--- config.mk ---
export PLATFORM = asap7
export DESIGN_NAME = seq_divider
export DESIGN_NICKNAME = d
export VERILOG_FILES = /design/src/rtl/seq_divider.sv
export SDC_FILE = /design/constraint.sdc
export NUM_CORES = 1
export LEC_CHECK = 0
export ABC_CLOCK_PERIOD_IN_PS = 270
export BUFFER_PORTS_ARGS = -buffer_cell BUFx4_ASAP7_75t_R
export CORE_AREA = 1.5 1.5 6.8 10.8
export CORNER = BC
export CTS_BUF_LIST = BUFx8_ASAP7_75t_R
export CTS_CLUSTER_SIZE = 14
export DETAILED_ROUTE_END_ITERATION = 8
export DIE_AREA = 0 0 8.3 12.3
export PLACE_DENSITY = 0.88
export SETUP_SLACK_MARGIN = 20.0
export SYNTH_ARGS = -nofsm -noshare
export SYNTH_HDL_FRONTEND = slang
export SYNTH_SLANG_ARGS = --single-unit
export TNS_END_PERCENT = 100
--- constraint.sdc ---
# times in ps, capacitances in fF
create_clock -name clk -period 270 [get_ports clk]
set_input_delay 27 -clock clk [delete_from_list [all_inputs] [get_ports clk]]
set_output_delay 27 -clock clk [all_outputs]
set_load 5 [all_outputs]
--- src/rtl/seq_divider.sv ---
// Iterative restoring unsigned divider: one quotient bit per clock, with a
// start/ready/done handshake and results held until the next accepted start.
module seq_divider #(
    parameter int DW = 8,
    parameter int VW = 4
) (
    input  logic          clk,
    input  logic          rst,
    input  logic          start,
    input  logic [DW-1:0] dividend,
    input  logic [VW-1:0] divisor,
    output logic          ready,
    output logic          busy,
    output logic          done,
    output logic [DW-1:0] quotient,
    output logic [VW-1:0] remainder,
    output logic          div_by_zero
);

    localparam int CW = $clog2(DW + 1);

    typedef enum logic [1:0] {
        S_IDLE = 2'd0,
        S_CALC = 2'd1,
        S_DONE = 2'd2
    } state_t;

    state_t        state_q, state_d;
    logic [CW-1:0] cnt_q, cnt_d;
    logic [VW-1:0] prem_q, prem_d;
    logic [DW-1:0] shreg_q, shreg_d;
    logic [VW-1:0] dvs_q, dvs_d;
    logic [DW-1:0] quot_q, quot_d;
    logic [VW-1:0] rem_q, rem_d;
    logic          dbz_q, dbz_d;

    logic [VW:0]   trial;
    logic          qbit;
    logic [VW-1:0] diff;
    logic [VW-1:0] prem_step;
    logic [DW-1:0] shreg_step;

    // The partial remainder is always below the divisor, so its extra bit is
    // only ever needed inside the trial value and is not stored.
    always_comb begin
        trial      = {prem_q, shreg_q[DW-1]};
        qbit       = (trial >= {1'b0, dvs_q});
        // The true difference fits VW bits whenever it is taken, so modulo
        // arithmetic on the low bits yields the exact result.
        diff       = trial[VW-1:0] - dvs_q;
        prem_step  = qbit ? diff : trial[VW-1:0];
        shreg_step = {shreg_q[DW-2:0], qbit};
    end

    always_ff @(posedge clk) begin
        if (rst) begin
            state_q <= S_IDLE;
            cnt_q   <= '0;
            prem_q  <= '0;
            shreg_q <= '0;
            dvs_q   <= '0;
            quot_q  <= '0;
            rem_q   <= '0;
            dbz_q   <= 1'b0;
        end else begin
            state_q <= state_d;
            cnt_q   <= cnt_d;
            prem_q  <= prem_d;
            shreg_q <= shreg_d;
            dvs_q   <= dvs_d;
            quot_q  <= quot_d;
            rem_q   <= rem_d;
            dbz_q   <= dbz_d;
        end
    end

    always_comb begin
        state_d = state_q;
        case (state_q)
            S_IDLE: begin
                if (start) begin
                    state_d = (divisor == '0) ? S_DONE : S_CALC;
                end
            end
            S_CALC: begin
                if (cnt_q == CW'(1)) begin
                    state_d = S_DONE;
                end
            end
            S_DONE:  state_d = S_IDLE;
            default: state_d = S_IDLE;
        endcase
    end

    always_comb begin
        cnt_d   = cnt_q;
        prem_d  = prem_q;
        shreg_d = shreg_q;
        dvs_d   = dvs_q;
        quot_d  = quot_q;
        rem_d   = rem_q;
        dbz_d   = dbz_q;
        case (state_q)
            S_IDLE: begin
                if (start) begin
                    dvs_d   = divisor;
                    shreg_d = dividend;
                    prem_d  = '0;
                    if (divisor == '0) begin
                        cnt_d  = '0;
                        quot_d = '1;
                        rem_d  = '1;
                        dbz_d  = 1'b1;
                    end else begin
                        cnt_d  = CW'(DW);
                        dbz_d  = 1'b0;
                    end
                end
            end
            S_CALC: begin
                prem_d  = prem_step;
                shreg_d = shreg_step;
                cnt_d   = cnt_q - CW'(1);
                if (cnt_q == CW'(1)) begin
                    quot_d = shreg_step;
                    rem_d  = prem_step;
                end
            end
            default: begin
            end
        endcase
    end

    always_comb begin
        ready       = (state_q == S_IDLE);
        busy        = (state_q == S_CALC);
        done        = (state_q == S_DONE);
        quotient    = quot_q;
        remainder   = rem_q;
        div_by_zero = dbz_q;
    end

endmodule

# Word level (Yosys, flattened, before mapping)
# Cells that the tools add are included.
# totals
reg_bits	35
out_inout_bits	16
wordCells	45
# classes
n_addsub	2
order_cmp	1
eq_ne	6
n_mux	21
n_reduce_logical	7
# op_table
operator	count
2-to-1 mux 8 bit	4
one-hot mux 8 bit (2 select lines)	2
2-to-1 mux 4 bit	7
one-hot mux 4 bit (2 select lines)	3
2-to-1 mux 2 bit	3
AND reduction 2 bit	3
greater-or-equal comparator 5 x 4 -> 1 bit	1
== test 4 x 1 -> 1 bit, second input constant	1
logical NOT 4 bit	1
!= test 2 x 1 -> 1 bit, second input constant	2
one-hot mux 2 bit (2 select lines)	1
AND reduction 4 bit	1
subtractor 4 x 1 -> 4 bit, second input constant	1
subtractor 4 bit	1
== test 2 x 1 -> 1 bit, second input constant	1
== test 2 bit, second input constant	1
logical NOT 2 bit	1
!= test 2 bit, second input constant	1
nonzero test 2 bit	1
2-to-1 mux 1 bit	1

# Depth between registers and ports, before layout
# Gate-level depths: netlist of run 1.
# depth
ltp_word	4
depth_mapped	8
mapped_depth_nobuf	8

# Least setup slack after synthesis of run 1
# No wires, ideal clock.
# synth_timing
path_kind	reg2reg
start	reg state_q[0]
end	reg quot_q[3] (netlist: quotient[3])
setup_time_ps	10.1
arrival_time_ps	180.7
setup_slack_ps	79.1
stages_incl_launch_ff	9
path_cell_list	DFFHQNx1 INVx4 NAND2x2 INVx4 AND2x4 AOI21x1 BUFx6f OR3x1 OA211x2
# synth_via
elab_chain_len	3
elab_cells_between_ends	8
classes_between	4 x eq/ne; 1 x mux; 3 x reduce/logical
# synth_rtl
element	line	source
start: declaration	28	state_t state_q, state_d;
start signal: assignment	66	state_q <= state_d;
== test 2 x 1 -> 1 bit *	--	
net busy	13	output logic busy,
!= test 2 x 1 -> 1 bit (no source line) or nonzero test 2 bit (tied branches)	--	
AND reduction 4 bit (no source line)	--	
end signal: assignment	71	quot_q <= quot_d;
end: declaration	33	logic [DW-1:0] quot_q, quot_d;
# Mark *: on every way through the listed nets, which the timed path passes. The rest lies on a longest branch.
# A chain may end at the register's enable or synchronous reset.

# Final worst setup path of run 1
# layout_timing
start	reg state_q[0]
end	reg quot_q[4] (netlist: quotient[4])
# layout_via
elab_chain_len	3
elab_cells_between_ends	8
classes_between	4 x eq/ne; 1 x mux; 3 x reduce/logical
# layout_rtl
element	line	source
== test 2 x 1 -> 1 bit or logical NOT 2 bit (tied branches)	103	case (state_q)
!= test 2 x 1 -> 1 bit (no source line) (tied with other cells)	--	
AND reduction 4 bit (no source line)	--	
# Parallel ways exist; a longest one is shown, timed or not.

==> tab_implementation.tex, run 1 <==
\begin{tabular}{lr}
\hline
Metric & Value \\
\hline
\multicolumn{2}{l}{\textbf{Die}} \\
Die height & roughly 12 um \\
Initial standard-cell utilization of the core & 0.529 \\
Number of cell rows & 34 \\
Number of ports placed on the die boundary & 31 \\
Die boundary width & 8.30 um \\
Core region area & approximately 48 um2 \\
Total Die Area & around 100 um2 \\
\multicolumn{2}{l}{\textbf{Timing}} \\
Fmax & between 5000 and 6000 MHz \\
Worst hold slack across all endpoints & between 15 and 20 ps \\
Final number of hold-violating endpoints & 0 \\
Least-Margin Pin Slew & 74.4 ps \\
Unrepaired setup endpoints after global routing & no \\
Setup total negative slack & 0 ps \\
Final setup slack of the worst path & $\sim$75 ps \\
Worst slew margin & 0.767 \\
Final count of negative-setup-slack endpoints & 0 \\
Worst clock skew & about 1.7 ps \\
Fin. max-slew vios & 0 \\
Minimum period implied by the final worst setup slack & roughly 200 ps \\
Final worst-path cycle share & 0.722 \\
\multicolumn{2}{l}{\textbf{Global routing}} \\
Number of global-route vias before repair & between 1500 and 2000 \\
Wire length of the first global-routing pass & about 760 um \\
All-Layer GR Usage & 0.0562 \\
Total grt overflow & 0 \\
Maximum number of pins on one net before global-route repair & 22 \\
\multicolumn{2}{l}{\textbf{Place}} \\
Placement Setup Slack & about 71 ps \\
RD Place Congestion & just over 0.5 \\
Placed inst area & 29.9 um2 \\
DPL Wire Length & around 360 um \\
Number of I/O port buffers & 30 \\
\multicolumn{2}{l}{\textbf{Critical path}} \\
Type of element launching the critical path & flop \\
Worst-path cell chain & INVx4, NAND2x2, INVx4, AND2x4, AOI21x1, OR3x1, OA211x2 \\
Kind of cell adding the most delay to the critical path & flip-flops \\
Delay of the slowest cell on the worst path & about 54 ps \\
Cell at the slowest stage of the critical path & DFFHQNx1\_ASAP7\_75t\_R \\
Crit Reg-Reg Endpoint & quotient[4] \\
Type of the setup path with the least slack & reg -> reg \\
Data arrival time of the worst path & approximately 220 ps \\
Crit path capture type & flop \\
Crit path buf inv count & 2 \\
Reg-to-reg slack, setup & approximately 75 ps \\
Reg-to-Reg Start & state\_q[0] \\
Req. time, crit path & 298 ps \\
Maximum fanout encountered on the critical timing path & 12 \\
CP most frequent cell & INVx4\_ASAP7\_75t\_R \\
Cells on worst reg2reg path & 7 \\
\multicolumn{2}{l}{\textbf{Clock network}} \\
Post-CTS sizing & 0 \\
Post-CTS setup buffers & 0 \\
Total number of clock tree sinks & 35 \\
Maximum clock insertion buffer count & 2 \\
Number of buffers inserted for hold repair after clock tree synthesis & 0 \\
Number of CTS-inserted buffers & 5 \\
H-tree level count & 2 \\
Root cell of the clock tree & BUFx8\_ASAP7\_75t\_R \\
Clk Latency, worst-skew pair & 36 ps \\
TritonCTS clock tree & built \\
Clock transition at path regs & about 11 ps \\
\multicolumn{2}{l}{\textbf{Drt}} \\
Overall routed net length & between 400 and 500 um \\
Post-DR vias/cell & roughly 6.1 \\
Total number of vias & 1762 \\
Total DRC errors in the routed layout & 0 \\
Drt first-iter violations & 79 \\
Detailed-router iteration count before antenna repair & 3 \\
Routed length per instance & between 1.5 and 2 um \\
DRT antenna net count & 0 \\
\multicolumn{2}{l}{\textbf{Yosys}} \\
Top-area cell type share of the netlist area & 0.401 \\
Async set or reset register ratio after synthesis & 0 \\
Synth warn & 1 \\
Synth cell count leaders & DFFHQNx1\_ASAP7\_75t\_R, INVx1\_ASAP7\_75t\_R, OA211x2\_ASAP7\_75t\_R, NAND2x1\_ASAP7\_75t\_R, OR3x1\_ASAP7\_75t\_R \\
Mapped cell area & about 25 um2 \\
Dominant cell type by area after synthesis & DFFHQNx1\_ASAP7\_75t\_R \\
Fraction of the yosys area taken by sequential cells & 0.401 \\
Top cells by area in the synthesized netlist & DFFHQNx1\_ASAP7\_75t\_R, OA211x2\_ASAP7\_75t\_R, INVx1\_ASAP7\_75t\_R \\
Most frequently used flop master after synthesis & DFFHQNx1\_ASAP7\_75t\_R \\
Mean instance size in the synthesized netlist & 0.135 um2 \\
Number of nets produced by synthesis & $\sim$210 \\
Number of register bits inferred by synthesis & 35 \\
Post-synth cell types & 32 \\
Mapped Cells & around 190 \\
\multicolumn{2}{l}{\textbf{Min path}} \\
Cells on Worst Hold Path & 2 \\
Hold Startpoint & rst \\
Worst hold endpoint & cnt\_q[2] \\
Hold Path Class & in -> reg \\
\multicolumn{2}{l}{\textbf{Cells and area}} \\
Final Core Density & 0.643 \\
Post-route cell area & 30.9 um2 \\
Area growth syn-to-layout & 21.6\% \\
Filler cells & 245 \\
Area of the multi-input gates & about 13 um2 \\
Count of nets after finishing & around 240 \\
Fraction of final layout cells sized beyond drive strength 1 & 0.370 \\
Sequential cell area in the final layout & 10.2 um2 \\
Number of antenna diodes & 0 \\
\multicolumn{2}{l}{\textbf{Power}} \\
Peak supply drop & $\sim$8.4 mV \\
Static Leak & between 0.015 and 0.02 uW \\
Total power divided by cell area & approximately 17000 nW/um2 \\
\multicolumn{2}{l}{\textbf{Run}} \\
Number of max-cap violations & 0 \\
\multicolumn{2}{l}{\textbf{Status}} \\
Run status & complete, no violations \\
\hline
\end{tabular}
-- cells by family (layout without fill, tap and decap cells) --
family / after synthesis / in the layout / share of synthesized area
flops: 35 / 35 / 0.401
compound gates: 59 / 59 / 0.313
fa+ha+maj: 1 / 1 / 0.00803
buf+inv: 45 / 75 / 0.0935
simple gates: 46 / 46 / 0.165
xor+xnor: 3 / 3 / 0.0189
-- worst reg2reg max path: stages, from the launching register on --
cell                  delay, ps
DFFHQNx1_ASAP7_75t_R         54
INVx4_ASAP7_75t_R            14
NAND2x2_ASAP7_75t_R          14
INVx4_ASAP7_75t_R            11
AND2x4_ASAP7_75t_R           20
AOI21x1_ASAP7_75t_R          34
OR3x1_ASAP7_75t_R            22
OA211x2_ASAP7_75t_R          19
-- flip-flops by register name, summed over array words and instances (netlist names) --
register,flops
quotient,8
shreg_q,8
cnt_q,4
dvs_q,4
prem_q,4
remainder,4
state_q,2
div_by_zero,1
-- through the flow --
step / instances / power [uW]
after floorplan: 189 / 345
after global placement: 280 / 370
after detailed placement: 280 / 371
after CTS: 287 / 526
after global routing: 287 / 538
final: 287 / 525
-- placed cells by master (no fill, tap or decap), drive strengths merged, types with 2 or more instances in the layout --
cell	instances
AO32	2
OAI22	5
INV	39
NAND2	15
OR3	10
AOI21	3
AO221	4
AOI211	8
AO21	4
AOI221	5
AND3	5
OA211	19
DFFHQN	35
OR2	5
AND2	7
AO22	2
BUF	36
OA21	4
AND4	2
XNOR2	3
-- worst max-delay path by stage --
stage                          start           to  slack, ps  cells after the start
after floorplan           state_q[0]  quotient[3]         79                      8
after global placement    state_q[0]  quotient[7]         72                      7
after detailed placement  state_q[0]  quotient[2]         71                      7
after CTS                  prem_q[0]    prem_q[2]         76                      7
after global routing      state_q[0]  quotient[4]         69                      7
final                     state_q[0]  quotient[4]         75                      7
-- area by class of cell --
type	instances	share of cell area
clock buffer	5	0.0283
clock inverter	2	0.00519
inverter	37	0.0552
multi-input combinational	109	0.415
sequential	35	0.330
tap	68	0.0641
timing repair buffer	31	0.102
-- where the power goes --
part           internal [uW]  switching, uW  total [uW]
combinational           61.7           69.3         131
clock                   88.0           71.5         159
sequential               220           14.5         234
total                    370            155         525
-- routing by layer --
metal  track usage  wire length [um]  vias up
M7               0                 0        -
M6               0                 0        0
M5          0.0235                19        0
M4          0.0154                26       20
M3           0.127               255       76
M2           0.104               153      950
M1               -                 -      716
(Power assumes the default switching activity.)
==> run 2, diff against run 1 <==
Settings changed: ABC_CLOCK_PERIOD_IN_PS 270 to 190.
Clock period 270 ps to 190 ps, I/O delays scaled along.
==> run 2 against run 1 <==
Compared with the run above: sequential cell count unchanged; cell count up 7.3%; power up 55%; final area up 7.1%; critical endpoint is now remainder[2]; largest power group unchanged.
==> tab_implementation.tex, run 2 (synthesized netlist as in run 1, its figures left out) <==
\begin{tabular}{lr}
\hline
Metric & Value \\
\hline
\multicolumn{2}{l}{\textbf{Timing}} \\
Worst slew margin & 0.762 (-0.00498) \\
Minimum period implied by the final worst setup slack & 184 ps (-10.8 ps) \\
Final worst-path cycle share & 0.969 (+0.247) \\
Worst hold slack across all endpoints & 8.79 ps (-6.23 ps) \\
Unrepaired setup endpoints after global routing & yes \\
Worst clock skew & 1.89 ps (+0.191 ps) \\
Fin. max-slew vios & 0 (unchanged) \\
Final count of negative-setup-slack endpoints & 0 (unchanged) \\
Least-Margin Pin Slew & 76.0 ps (+1.59 ps) \\
Final number of hold-violating endpoints & 0 (unchanged) \\
Fmax & 5430 MHz (+5.9\%) \\
Setup total negative slack & 0 ps (unchanged) \\
\multicolumn{2}{l}{\textbf{Cells and area}} \\
Count of nets after finishing & 255 (+8.5\%) \\
Post-route cell area & 33.1 um2 (+7.1\%) \\
Area of the multi-input gates & 13.0 um2 (+1.6\%) \\
Area growth syn-to-layout & 30.3\% \\
Sequential cell area in the final layout & 10.2 um2 (+0.29\%) \\
Final Core Density & 0.689 (+0.0458) \\
Number of antenna diodes & 0 (unchanged) \\
Most frequent cells in the layout & DFFHQNx1\_ASAP7\_75t\_R, INVx1\_ASAP7\_75t\_R, BUFx4\_ASAP7\_75t\_R, OA211x2\_ASAP7\_75t\_R, BUFx3\_ASAP7\_75t\_R \\
Fraction of final layout cells sized beyond drive strength 1 & 0.454 (+0.0843) \\
Most frequent standard cell in the layout excluding fill and tap cells & DFFHQNx1\_ASAP7\_75t\_R \\
Filler cells & 230 (-6.1\%) \\
\multicolumn{2}{l}{\textbf{Drt}} \\
Post-DR vias/cell & 6.18 (+0.59\%) \\
Total DRC errors in the routed layout & 0 (unchanged) \\
DRT antenna net count & 0 (unchanged) \\
Total number of vias & 1902 (+7.9\%) \\
Routed length per instance & 1.64 um (+3.2\%) \\
Overall routed net length & 504 um (+11\%) \\
Routed wl M4 & 33 um (+27\%) \\
Drt first-iter violations & 35 (-56\%) \\
Routed length on M3 & 284 um (+11\%) \\
Wl on M2 & 160 um (+4.6\%) \\
Detailed-router iteration count before antenna repair & 3 (unchanged) \\
\multicolumn{2}{l}{\textbf{Die}} \\
Die boundary width & 8.30 um (unchanged) \\
Initial standard-cell utilization of the core & 0.529 (unchanged) \\
Number of cell rows & 34 (unchanged) \\
Die height & 12.3 um (unchanged) \\
Core region area & 48.1 um2 (unchanged) \\
Total Die Area & 102 um2 (unchanged) \\
Number of ports placed on the die boundary & 31 (unchanged) \\
\multicolumn{2}{l}{\textbf{Critical path}} \\
Type of element launching the critical path & flop \\
Maximum fanout encountered on the critical timing path & 3 (-9) \\
Crit path capture type & flop \\
Reg-to-Reg Start & dvs\_q[0] \\
Type of the setup path with the least slack & reg -> reg \\
Req. time, crit path & 215 ps (-84 ps) \\
Crit path buf inv count & 1 (-1) \\
Data arrival time of the worst path & 209 ps (-14 ps) \\
Startpoint of the most critical setup path & dvs\_q[0] \\
Delay of the slowest cell on the worst path & 42 ps (-12 ps) \\
Worst-path cell chain & INVx2, NAND2x2, FAx1, OR2x2, AO32x1, AO21x1, XNOR2x2, AOI221x1 \\
Cells on worst reg2reg path & 8 (+1) \\
Kind of cell adding the most delay to the critical path & compound AO/OA/AOI/OAI gates \\
Capture point of the worst path & remainder[2] \\
Critical path depth & 8 (+1) \\
Cell at the slowest stage of the critical path & DFFHQNx1\_ASAP7\_75t\_R \\
Crit Reg-Reg Endpoint & remainder[2] \\
Reg-to-reg slack, setup & 6 ps (-69 ps) \\
\multicolumn{2}{l}{\textbf{Clock network}} \\
Clock transition at path regs & 12 ps (about the same) \\
H-tree level count & 2 (unchanged) \\
Maximum clock insertion buffer count & 2 (unchanged) \\
TritonCTS clock tree & built \\
Total number of clock tree sinks & 35 (unchanged) \\
Number of CTS-inserted buffers & 5 (unchanged) \\
Root cell of the clock tree & BUFx8\_ASAP7\_75t\_R \\
Clk Latency, worst-skew pair & 37 ps (about the same) \\
\multicolumn{2}{l}{\textbf{Power}} \\
Internal Pwr Total & 572 uW (+55\%) \\
Net switching power & 240 uW (+54\%) \\
Power share of the combinational group & 0.269 (+0.019) \\
Clock power share & 0.322 (+0.018) \\
Static Leak & 0.0205 uW (+14\%) \\
Peak supply drop & 12.5 mV (+48\%) \\
Total power draw & 812 uW (+55\%) \\
Sequential share of power & 0.409 (-0.038) \\
Switching share of power & 0.295 (-0.000797) \\
Total power divided by cell area & 24500 nW/um2 (+44\%) \\
\multicolumn{2}{l}{\textbf{Place}} \\
DPL Wire Length & 386 um (+6.6\%) \\
Placed inst area & 30.8 um2 (+3.1\%) \\
RD Place Congestion & 0.506 (+0.34\%) \\
Number of I/O port buffers & 30 (unchanged) \\
\multicolumn{2}{l}{\textbf{Global routing}} \\
Wire length of the first global-routing pass & 817 um (+8.1\%) \\
All-Layer GR Usage & 0.0626 (+0.00634) \\
Maximum number of pins on one net before global-route repair & 22 (unchanged) \\
Total grt overflow & 0 (unchanged) \\
Number of global-route vias before repair & 1830 (+8.5\%) \\
\multicolumn{2}{l}{\textbf{Status}} \\
Run status & complete, no violations \\
\multicolumn{2}{l}{\textbf{Min path}} \\
Hold Path Class & in -> reg \\
\multicolumn{2}{l}{\textbf{Run}} \\
Number of max-cap violations & 0 (unchanged) \\
\hline
\end{tabular}
==> run 2: changes by cell type in the layout (fill, tap and decap cells not counted), moves of 2 or more <==
cell | previous run | this run
DFFHQNx2_ASAP7_75t_R | 0 | 2
AO22x1_ASAP7_75t_R | 2 | 0
BUFx3_ASAP7_75t_R | 1 | 19
DFFHQNx1_ASAP7_75t_R | 35 | 33
INVx1_ASAP7_75t_R | 35 | 32
INVx2_ASAP7_75t_R | 0 | 3
AO22x2_ASAP7_75t_R | 0 | 2
==> run 2: stage by stage <==
step                instances  worst slack [ps]
floorplan                 189              1.81
detailed placement        290              5.15
global placement          290              7.25
finish                    308              5.80
CTS                       305              6.71
global route              308             0.423
==> run 2: worst min path at each step <==
stage / to / slack (ps) / startpoint / cells past startpoint
2_1_floorplan: dvs_q[0] / 30 / divisor[0] / 1
3_3_place_gp: remainder[3] / 39 / remainder[3] / 1
3_5_place_dp: remainder[3] / 40 / remainder[3] / 1
4_1_cts: dvs_q[2] / 8 / divisor[2] / 2
5_1_grt: dvs_q[1] / 8 / divisor[1] / 2
6_report: dvs_q[1] / 9 / divisor[1] / 2
==> run 2: routing by layer <==
layer  track usage  part of all wire  up-vias
M6               0                 0        0
M2           0.107              0.32     1029
M7               0                 0        -
M4          0.0191             0.065       24
M1               -                 -      759
M5          0.0330             0.050        0
M3           0.142              0.56       90
==> run 2: worst register-to-register path, stage by stage, from the launching register on <==
cell,delay (ps)
DFFHQNx1_ASAP7_75t_R,42
INVx2_ASAP7_75t_R,12
NAND2x2_ASAP7_75t_R,11
FAx1_ASAP7_75t_R,18
OR2x2_ASAP7_75t_R,21
AO32x1_ASAP7_75t_R,21
AO21x1_ASAP7_75t_R,17
XNOR2x2_ASAP7_75t_R,21
AOI221x1_ASAP7_75t_R,11
==> run 2: power by group through the flow <==
stage	Combinational [uW]	Sequential, uW	Clock (uW)
3_5_place_dp	201	340	0
2_1_floorplan	154	338	0
3_3_place_gp	200	339	0
5_1_grt	227	333	270
6_report	219	332	262
4_1_cts	215	332	262
==> run 2: cell type report <==
| type | instances | share of cell area |
|---|---|---|
| Timing Repair Buffer | 50 | 0.147 |
| Clock buffer | 6 | 0.0317 |
| Clock inverter | 2 | 0.00572 |
| Sequential cell | 35 | 0.309 |
| Tap cell | 68 | 0.0599 |
| Multi-Input combinational cell | 110 | 0.394 |
| Inverter | 37 | 0.0528 |
==> run 2: timing repair <==
action | 4_1_cts | 5_1_grt
resized for setup | 2 | 2
pin swaps | 7 | 9
setup endpoints to repair | 20 | 21
setup buffers | 6 | 3
gates cloned | 1 | 0
hold buffers | 0 | 0
==> run 3, diff against run 2 <==
--- a/config.mk
+++ b/config.mk
@@ -6,5 +6,5 @@
 export NUM_CORES = 1
 export LEC_CHECK = 0
-export ABC_CLOCK_PERIOD_IN_PS = 190
+export ABC_CLOCK_PERIOD_IN_PS = 200
 export BUFFER_PORTS_ARGS = -buffer_cell BUFx4_ASAP7_75t_R
 export CORE_AREA = 1.5 1.5 6.8 10.8
==> constraint.sdc (replaced) <==
# times in ps, capacitances in fF
create_clock -name clk -period 200 [get_ports clk]
set_input_delay 30 -clock clk [delete_from_list [all_inputs] [get_ports clk]]
set_output_delay 30 -clock clk [all_outputs]
set_load 5 [all_outputs]
==> run 3 against run 2 <==
Compared with the run above: fmax decreased by 2.1%; critical endpoint unchanged; sequential power decreased by 5%; clock-buffer cell count decreased by 1; non-clock buffer count decreased by 1; largest power group unchanged; wire length decreased by 5.2%; first-iteration DRC count increased by 2.9%; largest cell class unchanged; clock skew decreased by 0.23 ps; via count decreased by 2.1%; die area unchanged; combinational power decreased by 9.6%.
==> tab_implementation.tex, run 3 (synthesized netlist as in run 1, its figures left out) <==
\begin{tabular}{lr}
\hline
Metric & Value \\
\hline
\multicolumn{2}{l}{\textbf{Status}} \\
Run status & complete, no violations \\
\multicolumn{2}{l}{\textbf{Clock network}} \\
Maximum clock insertion buffer count & 2 (unchanged) \\
TritonCTS clock tree & built \\
Total number of clock tree sinks & 35 (unchanged) \\
Clock transition at path regs & 11 ps (about the same) \\
Root cell of the clock tree & BUFx8\_ASAP7\_75t\_R \\
Number of buffers inserted for hold repair after clock tree synthesis & 0 (unchanged) \\
Clk Latency, worst-skew pair & 36 ps (about the same) \\
Number of CTS-inserted buffers & 5 (unchanged) \\
H-tree level count & 2 (unchanged) \\
\multicolumn{2}{l}{\textbf{Drt}} \\
Routed wl M4 & 39 um (+18\%) \\
Routed length per instance & 1.56 um (-4.5\%) \\
DRT antenna net count & 0 (unchanged) \\
Total number of vias & 1863 (-2.1\%) \\
Wl on M2 & 154 um (-3.8\%) \\
Overall routed net length & 478 um (-5.2\%) \\
Post-DR vias/cell & 6.09 (-1.4\%) \\
Total DRC errors in the routed layout & 0 (unchanged) \\
Detailed-router iteration count before antenna repair & 2 (-1) \\
Drt first-iter violations & 36 (+2.9\%) \\
Routed length on M3 & 263 um (-7.4\%) \\
\multicolumn{2}{l}{\textbf{Critical path}} \\
Delay of the slowest cell on the worst path & 41 ps (about the same) \\
Type of element launching the critical path & flop \\
Req. time, crit path & 224 ps (+9 ps) \\
Cells on worst reg2reg path & 8 (unchanged) \\
Maximum fanout encountered on the critical timing path & 3 (unchanged) \\
Crit path capture type & flop \\
Type of the setup path with the least slack & reg -> reg \\
Cell at the slowest stage of the critical path & DFFHQNx1\_ASAP7\_75t\_R \\
Data arrival time of the worst path & 212 ps (+3 ps) \\
Worst-path cell chain & INVx2, NAND2x1, FAx1, OR2x2, AO32x1, AO21x1, XNOR2x2, AOI221x1 \\
Reg-to-reg slack, setup & 12 ps (+6 ps) \\
Crit Reg-Reg Endpoint & remainder[2] \\
Reg-to-Reg Start & dvs\_q[0] \\
\multicolumn{2}{l}{\textbf{Timing}} \\
Least-Margin Pin Slew & 74.0 ps (-2.00 ps) \\
Fin. max-slew vios & 0 (unchanged) \\
Worst hold slack across all endpoints & 20.3 ps (+11.5 ps) \\
Final count of negative-setup-slack endpoints & 0 (unchanged) \\
Final worst-path cycle share & 0.940 (-0.0292) \\
Worst clock skew & 1.66 ps (-0.226 ps) \\
Unrepaired setup endpoints after global routing & yes \\
Setup total negative slack & 0 ps (unchanged) \\
Minimum period implied by the final worst setup slack & 188 ps (+3.86 ps) \\
Final number of hold-violating endpoints & 0 (unchanged) \\
Worst slew margin & 0.769 (+0.00626) \\
Fmax & 5320 MHz (-2.1\%) \\
\multicolumn{2}{l}{\textbf{Global routing}} \\
Total grt overflow & 0 (unchanged) \\
Number of global-route vias before repair & 1772 (-3.2\%) \\
Wire length of the first global-routing pass & 799 um (-2.2\%) \\
All-Layer GR Usage & 0.0603 (-0.00224) \\
Maximum number of pins on one net before global-route repair & 22 (unchanged) \\
\multicolumn{2}{l}{\textbf{Die}} \\
Number of cell rows & 34 (unchanged) \\
Total Die Area & 102 um2 (unchanged) \\
Number of ports placed on the die boundary & 31 (unchanged) \\
Die height & 12.3 um (unchanged) \\
Die boundary width & 8.30 um (unchanged) \\
Initial standard-cell utilization of the core & 0.529 (unchanged) \\
Core region area & 48.1 um2 (unchanged) \\
\multicolumn{2}{l}{\textbf{Power}} \\
Total power divided by cell area & 22300 nW/um2 (-9.0\%) \\
Static Leak & 0.0201 uW (-1.8\%) \\
Peak supply drop & 8.45 mV (-32\%) \\
\multicolumn{2}{l}{\textbf{Place}} \\
DPL Wire Length & 372 um (-3.5\%) \\
RD Place Congestion & 0.518 (+2.4\%) \\
Number of I/O port buffers & 30 (unchanged) \\
\multicolumn{2}{l}{\textbf{Min path}} \\
Worst hold endpoint & dvs\_q[3] \\
Hold Startpoint & divisor[3] \\
Cells on Worst Hold Path & 2 (unchanged) \\
Hold Path Class & in -> reg \\
\multicolumn{2}{l}{\textbf{Cells and area}} \\
Area growth syn-to-layout & 28.5\% \\
Number of antenna diodes & 0 (unchanged) \\
Most frequent cells in the layout & INVx1\_ASAP7\_75t\_R, DFFHQNx1\_ASAP7\_75t\_R, BUFx4\_ASAP7\_75t\_R, OA211x2\_ASAP7\_75t\_R, BUFx3\_ASAP7\_75t\_R \\
Fraction of final layout cells sized beyond drive strength 1 & 0.441 (-0.0130) \\
Count of nets after finishing & 253 (-0.78\%) \\
\multicolumn{2}{l}{\textbf{Run}} \\
Number of max-cap violations & 0 (unchanged) \\
\hline
\end{tabular}
==> run 3: cell count changes in the layout (fill, tap and decap cells not counted), sizes merged <==
cell / previous run / this run
AOI21: 4 / 3
BUF: 56 / 54
INV: 39 / 40
==> run 3: report_power, final <==
part / total [uW] / switching (uW) / internal (uW)
clock: 215 / 96.3 / 119
combinational: 198 / 100 / 98.4
sequential: 315 / 17.9 / 297
total: 729 / 214 / 514
==> run 3: how the worst max path moves through the flow <==
stage | to | cells past startpoint | start | slack (ps)
after CTS | prem_q[2] | 7 | shreg_q[7] | 12
after floorplan | quotient[3] | 8 | state_q[0] | 12
after global placement | remainder[2] | 7 | shreg_q[7] | 11
after detailed placement | remainder[2] | 7 | shreg_q[7] | 9
after global routing | remainder[2] | 8 | dvs_q[0] | 5
final | remainder[2] | 8 | dvs_q[0] | 12
==> run 3: stage by stage <==
stage | std cells | power [uW] | instance area (um2) | setup slack [ps] | utilization
final | 306 | 729 | 32.7 | 11.9 | 0.680
after global routing | 306 | 748 | 32.7 | 5.14 | 0.680
after CTS | 297 | 720 | 31.9 | 12.3 | 0.663
after detailed placement | 285 | 507 | 30.4 | 8.59 | 0.632
after global placement | 285 | 506 | 30.4 | 11.5 | 0.632
after floorplan | 189 | 467 | 25.5 | 11.8 | -
==> run 3: final cells by class <==
type	instances	area, um2
multi-input combinational	109	12.9
timing repair buffer	49	4.78
tap	68	1.98
sequential	35	10.2
fill	256	15.4
clock buffer	5	0.875
clock inverter	3	0.190
inverter	37	1.75
==> run 3: timing repair <==
action / 4_1_cts / 5_1_grt
endpoints found under the hold margin: 0 / 0
setup endpoints to repair: 8 / 12
gates resized for setup: 2 / 1
gates cloned: 0 / 0
pin swaps: 3 / 5
setup buffers: 4 / 9
==> run 3: metal layers <==
layer / track usage / up-vias / share of wire
M7: 0 / - / 0
M5: 0.0287 / 0 / 0.044
M2: 0.107 / 990 / 0.32
M1: - / 753 / -
M3: 0.133 / 99 / 0.55
M6: 0 / 0 / 0
M4: 0.0219 / 21 / 0.082
==> run 3: worst max-delay path: cells and delay by family (launching register included) <==
| kind | cells | cell delay (ps) |
|---|---|---|
| AOI/OAI and AO/OA | 3 | 50 |
| xor gates and xnor gates | 1 | 22 |
| adders and majority gates | 1 | 20 |
| buffers and inverters | 1 | 9 |
| DFF | 1 | 41 |
| and+or+nand+nor | 2 | 34 |
